File: config.mk
export PLATFORM = asap7
export DESIGN_NAME = id_ex_buf
export DESIGN_NICKNAME = d
export VERILOG_FILES = /design/src/rtl/id_ex_buf.sv
export SDC_FILE = /design/constraint.sdc
export NUM_CORES = 1
export LEC_CHECK = 0
export ABC_AREA = 0
export BUFFER_PORTS_ARGS = -buffer_cell BUFx2_ASAP7_75t_R
export CAP_MARGIN = 20
export CORE_MARGIN = 1.2
export CORE_UTILIZATION = 55
export CORNER = TC
export DETAILED_ROUTE_END_ITERATION = 8
export GPL_TIMING_DRIVEN = 0
export PLACE_DENSITY = 0.77
export SLEW_MARGIN = 10
export SYNTH_ARGS = -nofsm -noshare
export SYNTH_HDL_FRONTEND = slang
export SYNTH_HIERARCHICAL = 1
export SYNTH_MINIMUM_KEEP_SIZE = 0
export SYNTH_SLANG_ARGS = --single-unit
File: constraint.sdc
# times in ps, capacitances in fF
create_clock -name clk -period 320 [get_ports clk]
set_input_delay 32 -clock clk [delete_from_list [all_inputs] [get_ports clk]]
set_output_delay 32 -clock clk [all_outputs]
set_load 2 [all_outputs]
File: src/rtl/id_ex_buf.sv
// Elastic decode->execute buffer: DEPTH-entry FIFO of packed payloads with flush
// and a global freeze (rdy). An empty buffer presents an all-zero payload (NOP).

module id_ex_buf_entry #(
  parameter int WIDTH = 32
) (
  input  logic             clk,
  input  logic             we,
  input  logic [WIDTH-1:0] d,
  output logic [WIDTH-1:0] q
);
  logic [WIDTH-1:0] data_q;

  // Storage is deliberately not reset; the head read is masked while empty.
  always_ff @(posedge clk) begin
    if (we) data_q <= d;
  end

  assign q = data_q;
endmodule

module id_ex_buf #(
  parameter  int WIDTH = 32,
  parameter  int DEPTH = 2,
  localparam int CW    = $clog2(DEPTH+1)
) (
  input  logic             clk,
  input  logic             rst,
  input  logic             rdy,
  input  logic             flush,
  input  logic             in_valid,
  output logic             in_ready,
  input  logic [WIDTH-1:0] in_data,
  output logic             out_valid,
  input  logic             out_ready,
  output logic [WIDTH-1:0] out_data,
  output logic [CW-1:0]    count
);
  localparam int PW = $clog2(DEPTH);

  logic [PW-1:0]                 wr_ptr_q, wr_ptr_d;
  logic [PW-1:0]                 rd_ptr_q, rd_ptr_d;
  logic [CW-1:0]                 count_q, count_d;
  logic [DEPTH-1:0][WIDTH-1:0]   mem_q;
  logic                          push, pop;

  assign in_ready  = (count_q != CW'(DEPTH));
  assign out_valid = (count_q != '0);
  assign count     = count_q;

  assign push = rdy & in_valid & in_ready  & ~flush;
  assign pop  = rdy & out_valid & out_ready & ~flush;

  for (genvar i = 0; i < DEPTH; i++) begin : g_ent
    id_ex_buf_entry #(.WIDTH(WIDTH)) u_ent (
      .clk (clk),
      .we  (push && (wr_ptr_q == PW'(i))),
      .d   (in_data),
      .q   (mem_q[i])
    );
  end

  assign out_data = out_valid ? mem_q[rd_ptr_q] : '0;

  // Pointers wrap by natural overflow since DEPTH is a power of two.
  always_comb begin
    wr_ptr_d = wr_ptr_q;
    rd_ptr_d = rd_ptr_q;
    count_d  = count_q;
    if (rdy && flush) begin
      wr_ptr_d = '0;
      rd_ptr_d = '0;
      count_d  = '0;
    end else begin
      if (push) wr_ptr_d = wr_ptr_q + 1'b1;
      if (pop)  rd_ptr_d = rd_ptr_q + 1'b1;
      if (push && !pop)      count_d = count_q + 1'b1;
      else if (pop && !push) count_d = count_q - 1'b1;
    end
  end

  always_ff @(posedge clk or negedge rst) begin
    if (!rst) begin
      wr_ptr_q <= '0;
      rd_ptr_q <= '0;
      count_q  <= '0;
    end else begin
      wr_ptr_q <= wr_ptr_d;
      rd_ptr_q <= rd_ptr_d;
      count_q  <= count_d;
    end
  end
endmodule

==> results.cfg, run 1 <==
[route]
drtIter0Drc = 118
vias = 3634
drc = 0
ant_nets = 0
drt_wl_total_um = 936
via_per_inst = 5.78
firstDrtPassIters = 3
wl_per_cell_um = 1.49

[status]
outcome = finished clean

[finish]
layout.nets = 594
stdcell_count = 629
syn_to_final_growth_pct = 27.8
antenna_cells = 0
final_util_pct = 73.1
fillers = 486
multi_input_area_um2 = 23.0
seqCellArea_um2 = 20.2
drive_gt1_share_pct = 54.2

[placed_design]
gp_congestion = 0.538
port_buffers = 73
place_hpwl_um = 653
dp_cells = 554

[job]
maxCapViolations = 0

[hold_path]
worst_hold_path.endpoint = g_ent[1].u_ent/q[1]
worstHoldPathType = in -> reg
min_path_cells = 3
hold_start = in_data[1]

[clocking]
h-tree-depth = 3
ctsRootBufferMaster = BUFx2
clock_sinks = 68
clk_latency_ps = 62
cts_tree = built
clk_path_buf_depth = 2
clk_pin_slew_ps = 33
numCtsBuffers = 9

[worst_setup_path]
critPathKind = reg -> out
arrival_ps = 277
endpoint_kind = output pin
r2r_slack_ps = 44
critPathLaunchType = register
r2r_start = count[0]
reg2reg_to = g_ent[1].u_ent/q[3]
worstPathRequired_ps = 288
worstPathMaxFanout = 10
r2r_cells = 7

[synthesis]
synth_top_cell_area_share_pct = 37.6
synthCells = 410
synth.avg_cell_area_um2 = 0.121
ys_top_cells_by_area = DFFHQNx1 38%, AND2x2 12%, AO21x2 12%
synth_top_cell_by_area = DFFHQNx1
yosysWarnings = 34
ys_seq_area_share_pct = 40.7
syn_area_um2 = 49.6
synth_seq_cells = 68
ys_types = 25

[timing]
maxSlewViolCount = 0
min_period_over_period_pct = 96.6
slew_headroom_pct = 79.7
finalClockSkew_ps = 4.37
max_freq_mhz = 3230
hold_viol = 0
worstMarginPinSlew_ps = 64.9
rsz0062_at_grt = true
setup_viol = 0
period_minus_slack_ps = 309
worst_hold_slack_ps = 4.64

[global_route]
grt_max_degree = 12
grt_pass1_wl_um = 1510
grt_overflow_total = 0
grtUsageTotal_pct = 8.30
grt_pass1_vias = 3522

[power_and_ir_drop]
irDropWorstVdd_mv = 5.06
powerDensity_nw_per_um2 = 17600
p_leak_nw = 57.8

[floorplanning]
fp.dieArea_um2 = 142
die_w_um = 11.9
row_count = 34
ios = 74
die_height_um = 11.9
core_area_um2 = 86.8
start_util_pct = 57.2
## worst max-delay path, cell delays in order, from the launching register on
cell and delay, ps:
DFFASRHQNx1 85, INVx2 26, BUFx2 39, AO21x1 23
AND2x2 19, BUFx2 20
## state kept, by name (all words and copies together) (netlist names)
name,flops
rd_ptr_q,1
wr_ptr_q,1
g_ent.u_ent/q,64
count,2
## layout make-up
type	instances	share of cell area (%)
repair buffers	132	15.2
clock buffers	15	2.92
multi-input cells	247	36.2
flip-flops and latches	68	31.8
clock inverters	1	0.115
inverters	71	5.01
well taps	68	3.13
tie cells	4	0.276
plain buffers	23	5.27
## synth_stat cells, drive strengths merged
master and count:
OAI21 1, AO221 1, OA211 1, INV 71, DFFHQN 64, AO21 100, NAND2 3, BUF 23
AND4 1, XNOR2 1, AOI21 1, OA21 1, OR4 1, AND2 67, AND3 2, NOR2 65
DFFASRHQN 4, TIEHI 1, AO22 2
## logic make-up after synthesis
kind of cell	count (synthesis)	synth area share, %
AND/OR/NAND/NOR	139	24.8
AO/OA/AOI/OAI	107	21.1
buffers and inverters	94	13.0
flip-flops	68	40.7
XOR/XNOR	1	0.323
other	1	0.0882
## per-stage QoR
stage | total power, mW | cell area, um2 | worst slack (ps) | TNS [ps]
finish | 1.12 | 63.4 | 10.8 | 0
global route | 1.16 | 63.4 | -2.77 | -32.7
CTS | 1.12 | 62.0 | 0.0445 | 0
detailed placement | 0.921 | 57.0 | 61.9 | 0
global placement | 0.915 | 57.0 | 62.2 | 0
floorplan | 0.849 | 49.7 | 73.2 | 0
## power by group
| part | internal (mW) | total, mW | switching, mW | leakage, nW |
|---|---|---|---|---|
| Combinational | 0.275 | 0.444 | 0.169 | 40.0 |
| Clock | 0.105 | 0.194 | 0.0887 | 2.46 |
| Sequential | 0.412 | 0.480 | 0.0681 | 15.3 |
## placed cells by master (no fill, tap or decap), types with 2 or more instances in the layout
cell type,instances
INVx1,68
AND2x2,67
BUFx10,3
NOR2x1,65
BUFx12f,8
AO21x2,57
BUFx3,12
DFFHQNx1,64
AO22x1,2
DFFASRHQNx1,4
NAND2x1,2
TIEHIx1,4
AO21x1,43
INVx2,2
BUFx2,146
## timing repair
action,CTS,global route
setup buffers,1,1
gates cloned,0,0
setup endpoints to repair,29,29
hold buffers,39,18
hold endpoints to repair,70,32
gates resized for setup,1,4
## worst max path at each step
stage / to / from / slack (ps) / cells after the start
after floorplan: g_ent[1].u_ent/q[0] / count[0] / 73 / 6
after detailed placement: g_ent[1].u_ent/q[25] / count[0] / 62 / 6
after global routing: out_data[21] / rd_ptr_q / -3 / 5
after global placement: g_ent[1].u_ent/q[6] / count[0] / 62 / 6
after CTS: out_data[26] / rd_ptr_q / 0.04 / 5
final: out_data[6] / rd_ptr_q / 11 / 5
## layer usage
| layer | vias to the layer above | wire length, um | GRT usage (%) | share of wire, % |
|---|---|---|---|---|
| M1 | 1544 | - | - | - |
| M2 | 1863 | 377 | 19.2 | 40 |
| M6 | 0 | 0 | 0 | 0 |
| M4 | 50 | 86 | 2.68 | 9.2 |
| M5 | 0 | 49 | 3.54 | 5.2 |
| M3 | 177 | 423 | 15.4 | 45 |
| M7 | - | 0 | 0 | 0 |
Power figures use the tool's default switching activity.
==> run 2: changes to the inputs <==
--- a/config.mk
+++ b/config.mk
@@ -6,14 +6,14 @@
 export NUM_CORES = 1
 export LEC_CHECK = 0
 export ABC_AREA = 0
-export BUFFER_PORTS_ARGS = -buffer_cell BUFx2_ASAP7_75t_R
 export CAP_MARGIN = 20
 export CORE_MARGIN = 1.2
 export CORE_UTILIZATION = 55
 export CORNER = TC
 export DETAILED_ROUTE_END_ITERATION = 8
+export DONT_BUFFER_PORTS = 1
 export GPL_TIMING_DRIVEN = 0
-export PLACE_DENSITY = 0.77
+export PLACE_DENSITY = 0.7
 export SLEW_MARGIN = 10
 export SYNTH_ARGS = -nofsm -noshare
 export SYNTH_HDL_FRONTEND = slang
==> run 2 against run 1 <==
Against the previous run:
- final cell count fell by 3.2%
- critical endpoint is now out_data[7]
- critical path depth decreased by 1
- largest cell class unchanged
- clock power shrank 19%
==> results.cfg, run 2 (synthesized netlist as in run 1, its figures left out) <==
[global_route]
m4_usage_pct = 3.37
grt_overflow_total = 0
busiest_layer = M2
grt_use_m2_pct = 17.9
grt_max_degree = 11
grtUsageTotal_pct = 8.71
use_m3_pct = 17.9
grt_pass1_wl_um = 1550
grt_pass1_vias = 3456

[worst_setup_path]
arrival_ps = 270
worstPathMaxFanout = 10
critPathLaunchType = register
cp-startpoint = rd_ptr_q
critPathKind = reg -> out
r2r_start = count[0]
endpoint_kind = output pin
worstPathRequired_ps = 288

[finish]
layout_commonest_cell = BUFx2
layout.nets = 576
syn_to_final_growth_pct = 24.1
fillers = 445
antenna_cells = 0
drive_gt1_share_pct = 52.3
design_area_um2 = 61.6
mostFrequentLayoutCells = 131 x BUFx2, 69 x INVx1, 67 x AND2x2, 65 x NOR2x1, 64 x DFFHQNx1
largest_register_ffs = 64
final_util_pct = 71.0

[power_and_ir_drop]
powerDensity_nw_per_um2 = 17900
irDropWorstVdd_mv = 4.85
p_leak_nw = 54.4

[timing]
finalClockSkew_ps = 4.10
setup_viol = 0
hold_viol = 0
maxSlewViolCount = 0
setup_tns_ps = 0
period_minus_slack_ps = 302
worstMarginPinSlew_ps = 78.6
rsz0062_at_grt = false
min_period_over_period_pct = 94.5
slew_headroom_pct = 75.4
max_freq_mhz = 3310

[status]
outcome = finished clean

[route]
firstDrtPassIters = 4
via_per_inst = 5.70
vias = 3474
drc = 0
drtIter0Drc = 77
wl_per_cell_um = 1.58
ant_nets = 0
drt_wl_total_um = 963

[placed_design]
port_buffers = 0
gp_congestion = 0.534
place_hpwl_um = 629
dpl_cell_area_um2 = 51.7

[hold_path]
hold_start = in_data[25]
worstHoldPathType = in -> reg

[clocking]
clk_path_buf_depth = 2
numCtsBuffers = 9
ctsRootBufferMaster = BUFx2
clock_sinks = 68
h-tree-depth = 3
clk_latency_ps = 61
clk_pin_slew_ps = 33
cts_tree = built

[floorplanning]
row_count = 34
start_util_pct = 57.2
core_area_um2 = 86.8
die_height_um = 11.9
fp.dieArea_um2 = 142
die_w_um = 11.9
ios = 74

[job]
maxCapViolations = 0
## run 2: cell types whose count changed in the layout (fill, tap and decap cells not counted), sizes merged
cell | before | now
INV | 72 | 71
BUF | 170 | 151
## run 2: layout make-up
type / count / area [um2] / area share (%)
well taps: 68 / 1.98 / 3.22
plain buffers: 23 / 3.30 / 5.35
clock buffers: 14 / 1.46 / 2.37
inverters: 71 / 3.16 / 5.14
tie cells: 4 / 0.175 / 0.284
flip-flops and latches: 68 / 20.2 / 32.8
multi-input cells: 247 / 23.0 / 37.3
repair buffers: 114 / 8.33 / 13.5
## run 2: power breakdown
part,total (mW),switching (mW),internal (mW)
clock network,0.158,0.0821,0.0758
registers,0.482,0.0692,0.413
logic,0.461,0.173,0.288
## run 2: worst paths after layout
check	endpoint	slack [ps]	depth (start not counted)
setup / recovery	out_data[7]	18	4
hold / removal	g_ent[0].u_ent/q[25]	6	3
setup reg to reg	g_ent[1].u_ent/q[3]	28	8
hold reg to reg	g_ent[0].u_ent/q[0]	70	2
max in group asynchronous	wr_ptr_q	282	5
min in group asynchronous	count[0]	19	5
## run 2: through the flow
stage / setup WS [ps] / total power, mW / instances / hold slack, ps
finish: 17.5 / 1.10 / 609 / 5.63
global route: 1.52 / 1.14 / 609 / 0.281
CTS: 5.80 / 1.10 / 598 / -23.0
detailed placement: 53.9 / 0.880 / 481 / 10.9
global placement: 55.7 / 0.876 / 481 / 10.9
floorplan: 73.2 / 0.849 / 413 / 10.8
## run 2: worst max-delay path: stages, from the launching register on
cell         delay [ps]
DFFASRHQNx1          81
INVx1                36
BUFx2                42
AO21x1               23
AND2x2               24
## run 2: timing repair
action | CTS | global route
endpoints found under the setup margin | 0 | 29
hold endpoints to repair | 72 | 11
setup buffers | 0 | 1
hold buffers | 103 | 10
resized for setup | 0 | 1
## run 2: per-layer routing
| metal | vias up | share of wire [%] | wire, um |
|---|---|---|---|
| M7 | - | 0 | 0 |
| M6 | 0 | 0 | 0 |
| M5 | 0 | 5.0 | 48 |
| M4 | 51 | 8.1 | 78 |
| M3 | 139 | 48 | 459 |
| M2 | 1778 | 39 | 376 |
| M1 | 1506 | - | - |
==> run 3: changes to the inputs <==
--- a/config.mk
+++ b/config.mk
@@ -14,6 +14,7 @@
 export DONT_BUFFER_PORTS = 1
 export GPL_TIMING_DRIVEN = 0
 export PLACE_DENSITY = 0.7
+export SETUP_SLACK_MARGIN = 50.0
 export SLEW_MARGIN = 10
 export SYNTH_ARGS = -nofsm -noshare
 export SYNTH_HDL_FRONTEND = slang
==> run 3 against run 2 <==
Against the previous run:
- die area did not move
- sequential share of layout area fell by 0.56 points
- total power fell by 2.7%
- sequential cell count did not move
- non-clock buffer count fell by 14
- setup slack improved by 24 ps
- count of clock-buffer cells in the layout did not move
- first-iteration DRC count fell by 5.2%
- via count rose by 0.69%
- critical endpoint is now out_data[21]
- utilization rose by 1.2 points
==> results.cfg, run 3 (synthesized netlist as in run 1, its figures left out) <==
[finish]
multi_input_area_um2 = 23.3
drive_gt1_share_pct = 52.0
layout_commonest_cell = BUFx2
mostFrequentLayoutCells = 95 x BUFx2, 68 x INVx1, 67 x AND2x2, 64 x DFFHQNx1, 62 x NOR2x1
antenna_cells = 0
syn_to_final_growth_pct = 26.2
fillers = 439
largest_register_ffs = 64
layout.nets = 562
seqCellArea_um2 = 20.2

[worst_setup_path]
endpoint_kind = output pin
worstPathRequired_ps = 288
crit_family = flip-flops
cpMaxStageDelayCell = DFFASRHQNx1
r2r_slack_ps = 53
crit_path_frequent_cell = AND2x2
critPathKind = reg -> out
cp_num_buf_inv = 2
worstPathMaxFanout = 10
reg2reg_to = g_ent[0].u_ent/q[3]
r2r_start = count[0]
r2r_cells = 8
critPathLaunchType = register
path_cells = BUFx3 > BUFx6f > AND2x2 > AO21x1 > AND2x2
cp_slowest_stage_delay_ps = 66
arrival_ps = 247

[clocking]
clk_pin_slew_ps = 33
numCtsBuffers = 9
clk_latency_ps = 62
clock_sinks = 68
h-tree-depth = 3
cts_tree = built
clk_path_buf_depth = 2
ctsRootBufferMaster = BUFx2

[hold_path]
worstHoldPathType = in -> reg
hold_start = in_data[25]
min_path_cells = 3
worst_hold_path.endpoint = g_ent[0].u_ent/q[25]

[timing]
period_minus_slack_ps = 279
rsz0062_at_grt = true
slew_headroom_pct = 87.5
maxSlewViolCount = 0
hold_viol = 0
setup_tns_ps = 0
max_freq_mhz = 3590
min_period_over_period_pct = 87.2
worstMarginPinSlew_ps = 39.9
setup_viol = 0
worst_hold_slack_ps = 5.38
finalClockSkew_ps = 4.86

[global_route]
grt_pass1_vias = 3378
grt_max_degree = 11
grt_overflow_total = 0
grtUsageTotal_pct = 8.41
grt_pass1_wl_um = 1500

[status]
outcome = finished clean

[floorplanning]
ios = 74
start_util_pct = 57.2
die_w_um = 11.9
row_count = 34
fp.dieArea_um2 = 142
core_area_um2 = 86.8
die_height_um = 11.9

[power_and_ir_drop]
p_sw_share_pct = 29.6
p_leak_nw = 59.7
irDropWorstVdd_mv = 4.49
power_frac_clock_pct = 14.7
power_switching_mw = 0.317
p_int_mw = 0.754
power_frac_comb_pct = 40.4
power_frac_seq_pct = 44.9
powerDensity_nw_per_um2 = 17100

[route]
drt_wl_total_um = 970
vias = 3498
drc = 0
drtIter0Drc = 73
firstDrtPassIters = 4
via_per_inst = 5.88
wl_per_cell_um = 1.63
ant_nets = 0

[placed_design]
port_buffers = 0
gp_congestion = 0.534
place_hpwl_um = 629

[job]
maxCapViolations = 0
run 3: changes by cell type in the layout (fill, tap and decap cells not counted), sizes merged:
cell  delta
BUF     -14
run 3: how the worst max path moves through the flow:
stage	cells after the start	to	startpoint	slack, ps
global placement	6	g_ent[1].u_ent/q[19]	count[0]	56
CTS	5	out_data[21]	rd_ptr_q	42
finish	5	out_data[21]	rd_ptr_q	41
floorplan	6	g_ent[1].u_ent/q[0]	count[0]	73
detailed placement	6	g_ent[1].u_ent/q[21]	count[0]	54
global route	5	out_data[21]	rd_ptr_q	31
run 3: final cells by class:
type	instances	share of cell area, %
timing repair buffer	100	13.4
multi-input combinational	247	37.2
inverter	71	5.08
buffer	23	6.38
clock buffer	14	2.33
tap	68	3.17
tie	4	0.279
sequential	68	32.2
run 3: power groups by stage:
stage | registers, mW | clock network (mW) | logic, mW
floorplan | 0.487 | 0 | 0.363
global placement | 0.491 | 0 | 0.385
detailed placement | 0.492 | 0 | 0.388
CTS | 0.479 | 0.159 | 0.422
global route | 0.486 | 0.167 | 0.457
finish | 0.480 | 0.158 | 0.432
run 3: timing repair:
| item | in CTS | in global routing |
|---|---|---|
| hold buffers | 75 | 8 |
| setup buffers | 5 | 5 |
| hold endpoints to repair | 72 | 14 |
| gates resized for setup | 19 | 34 |
| pin swaps | 0 | 2 |
| endpoints found under the setup margin | 33 | 93 |
| cloned | 0 | 7 |
run 3: per-stage QoR:
| stage | cells | setup WS [ps] | total power [mW] | cell area [um2] | utilization [%] |
|---|---|---|---|---|---|
| after floorplan | 413 | 73.2 | 0.849 | 49.7 | - |
| after global placement | 481 | 55.7 | 0.876 | 51.7 | 59.6 |
| after detailed placement | 481 | 53.9 | 0.880 | 51.7 | 59.6 |
| after CTS | 575 | 41.8 | 1.06 | 59.6 | 68.7 |
| after global routing | 595 | 31.2 | 1.11 | 62.6 | 72.2 |
| final | 595 | 41.1 | 1.07 | 62.6 | 72.2 |
run 3: worst reg2reg max path, delay by kind of cell, from the launching register on:
family,cells,stage delay [ps]
buffers and inverters,4,92
AOI/OAI and AO/OA,2,53
DFF,1,74
and+or+nand+nor,2,45
run 3: layer usage:
layer / wire length [um] / vias to the layer above / track usage, % / part of all wire (%)
M1: - / 1478 / - / -
M2: 380 / 1802 / 17.4 / 39
M4: 85 / 49 / 3.37 / 8.8
M7: 0 / - / 0 / 0
M6: 0 / 0 / 0 / 0
M3: 457 / 169 / 17.1 / 47
M5: 46 / 0 / 3.21 / 4.7
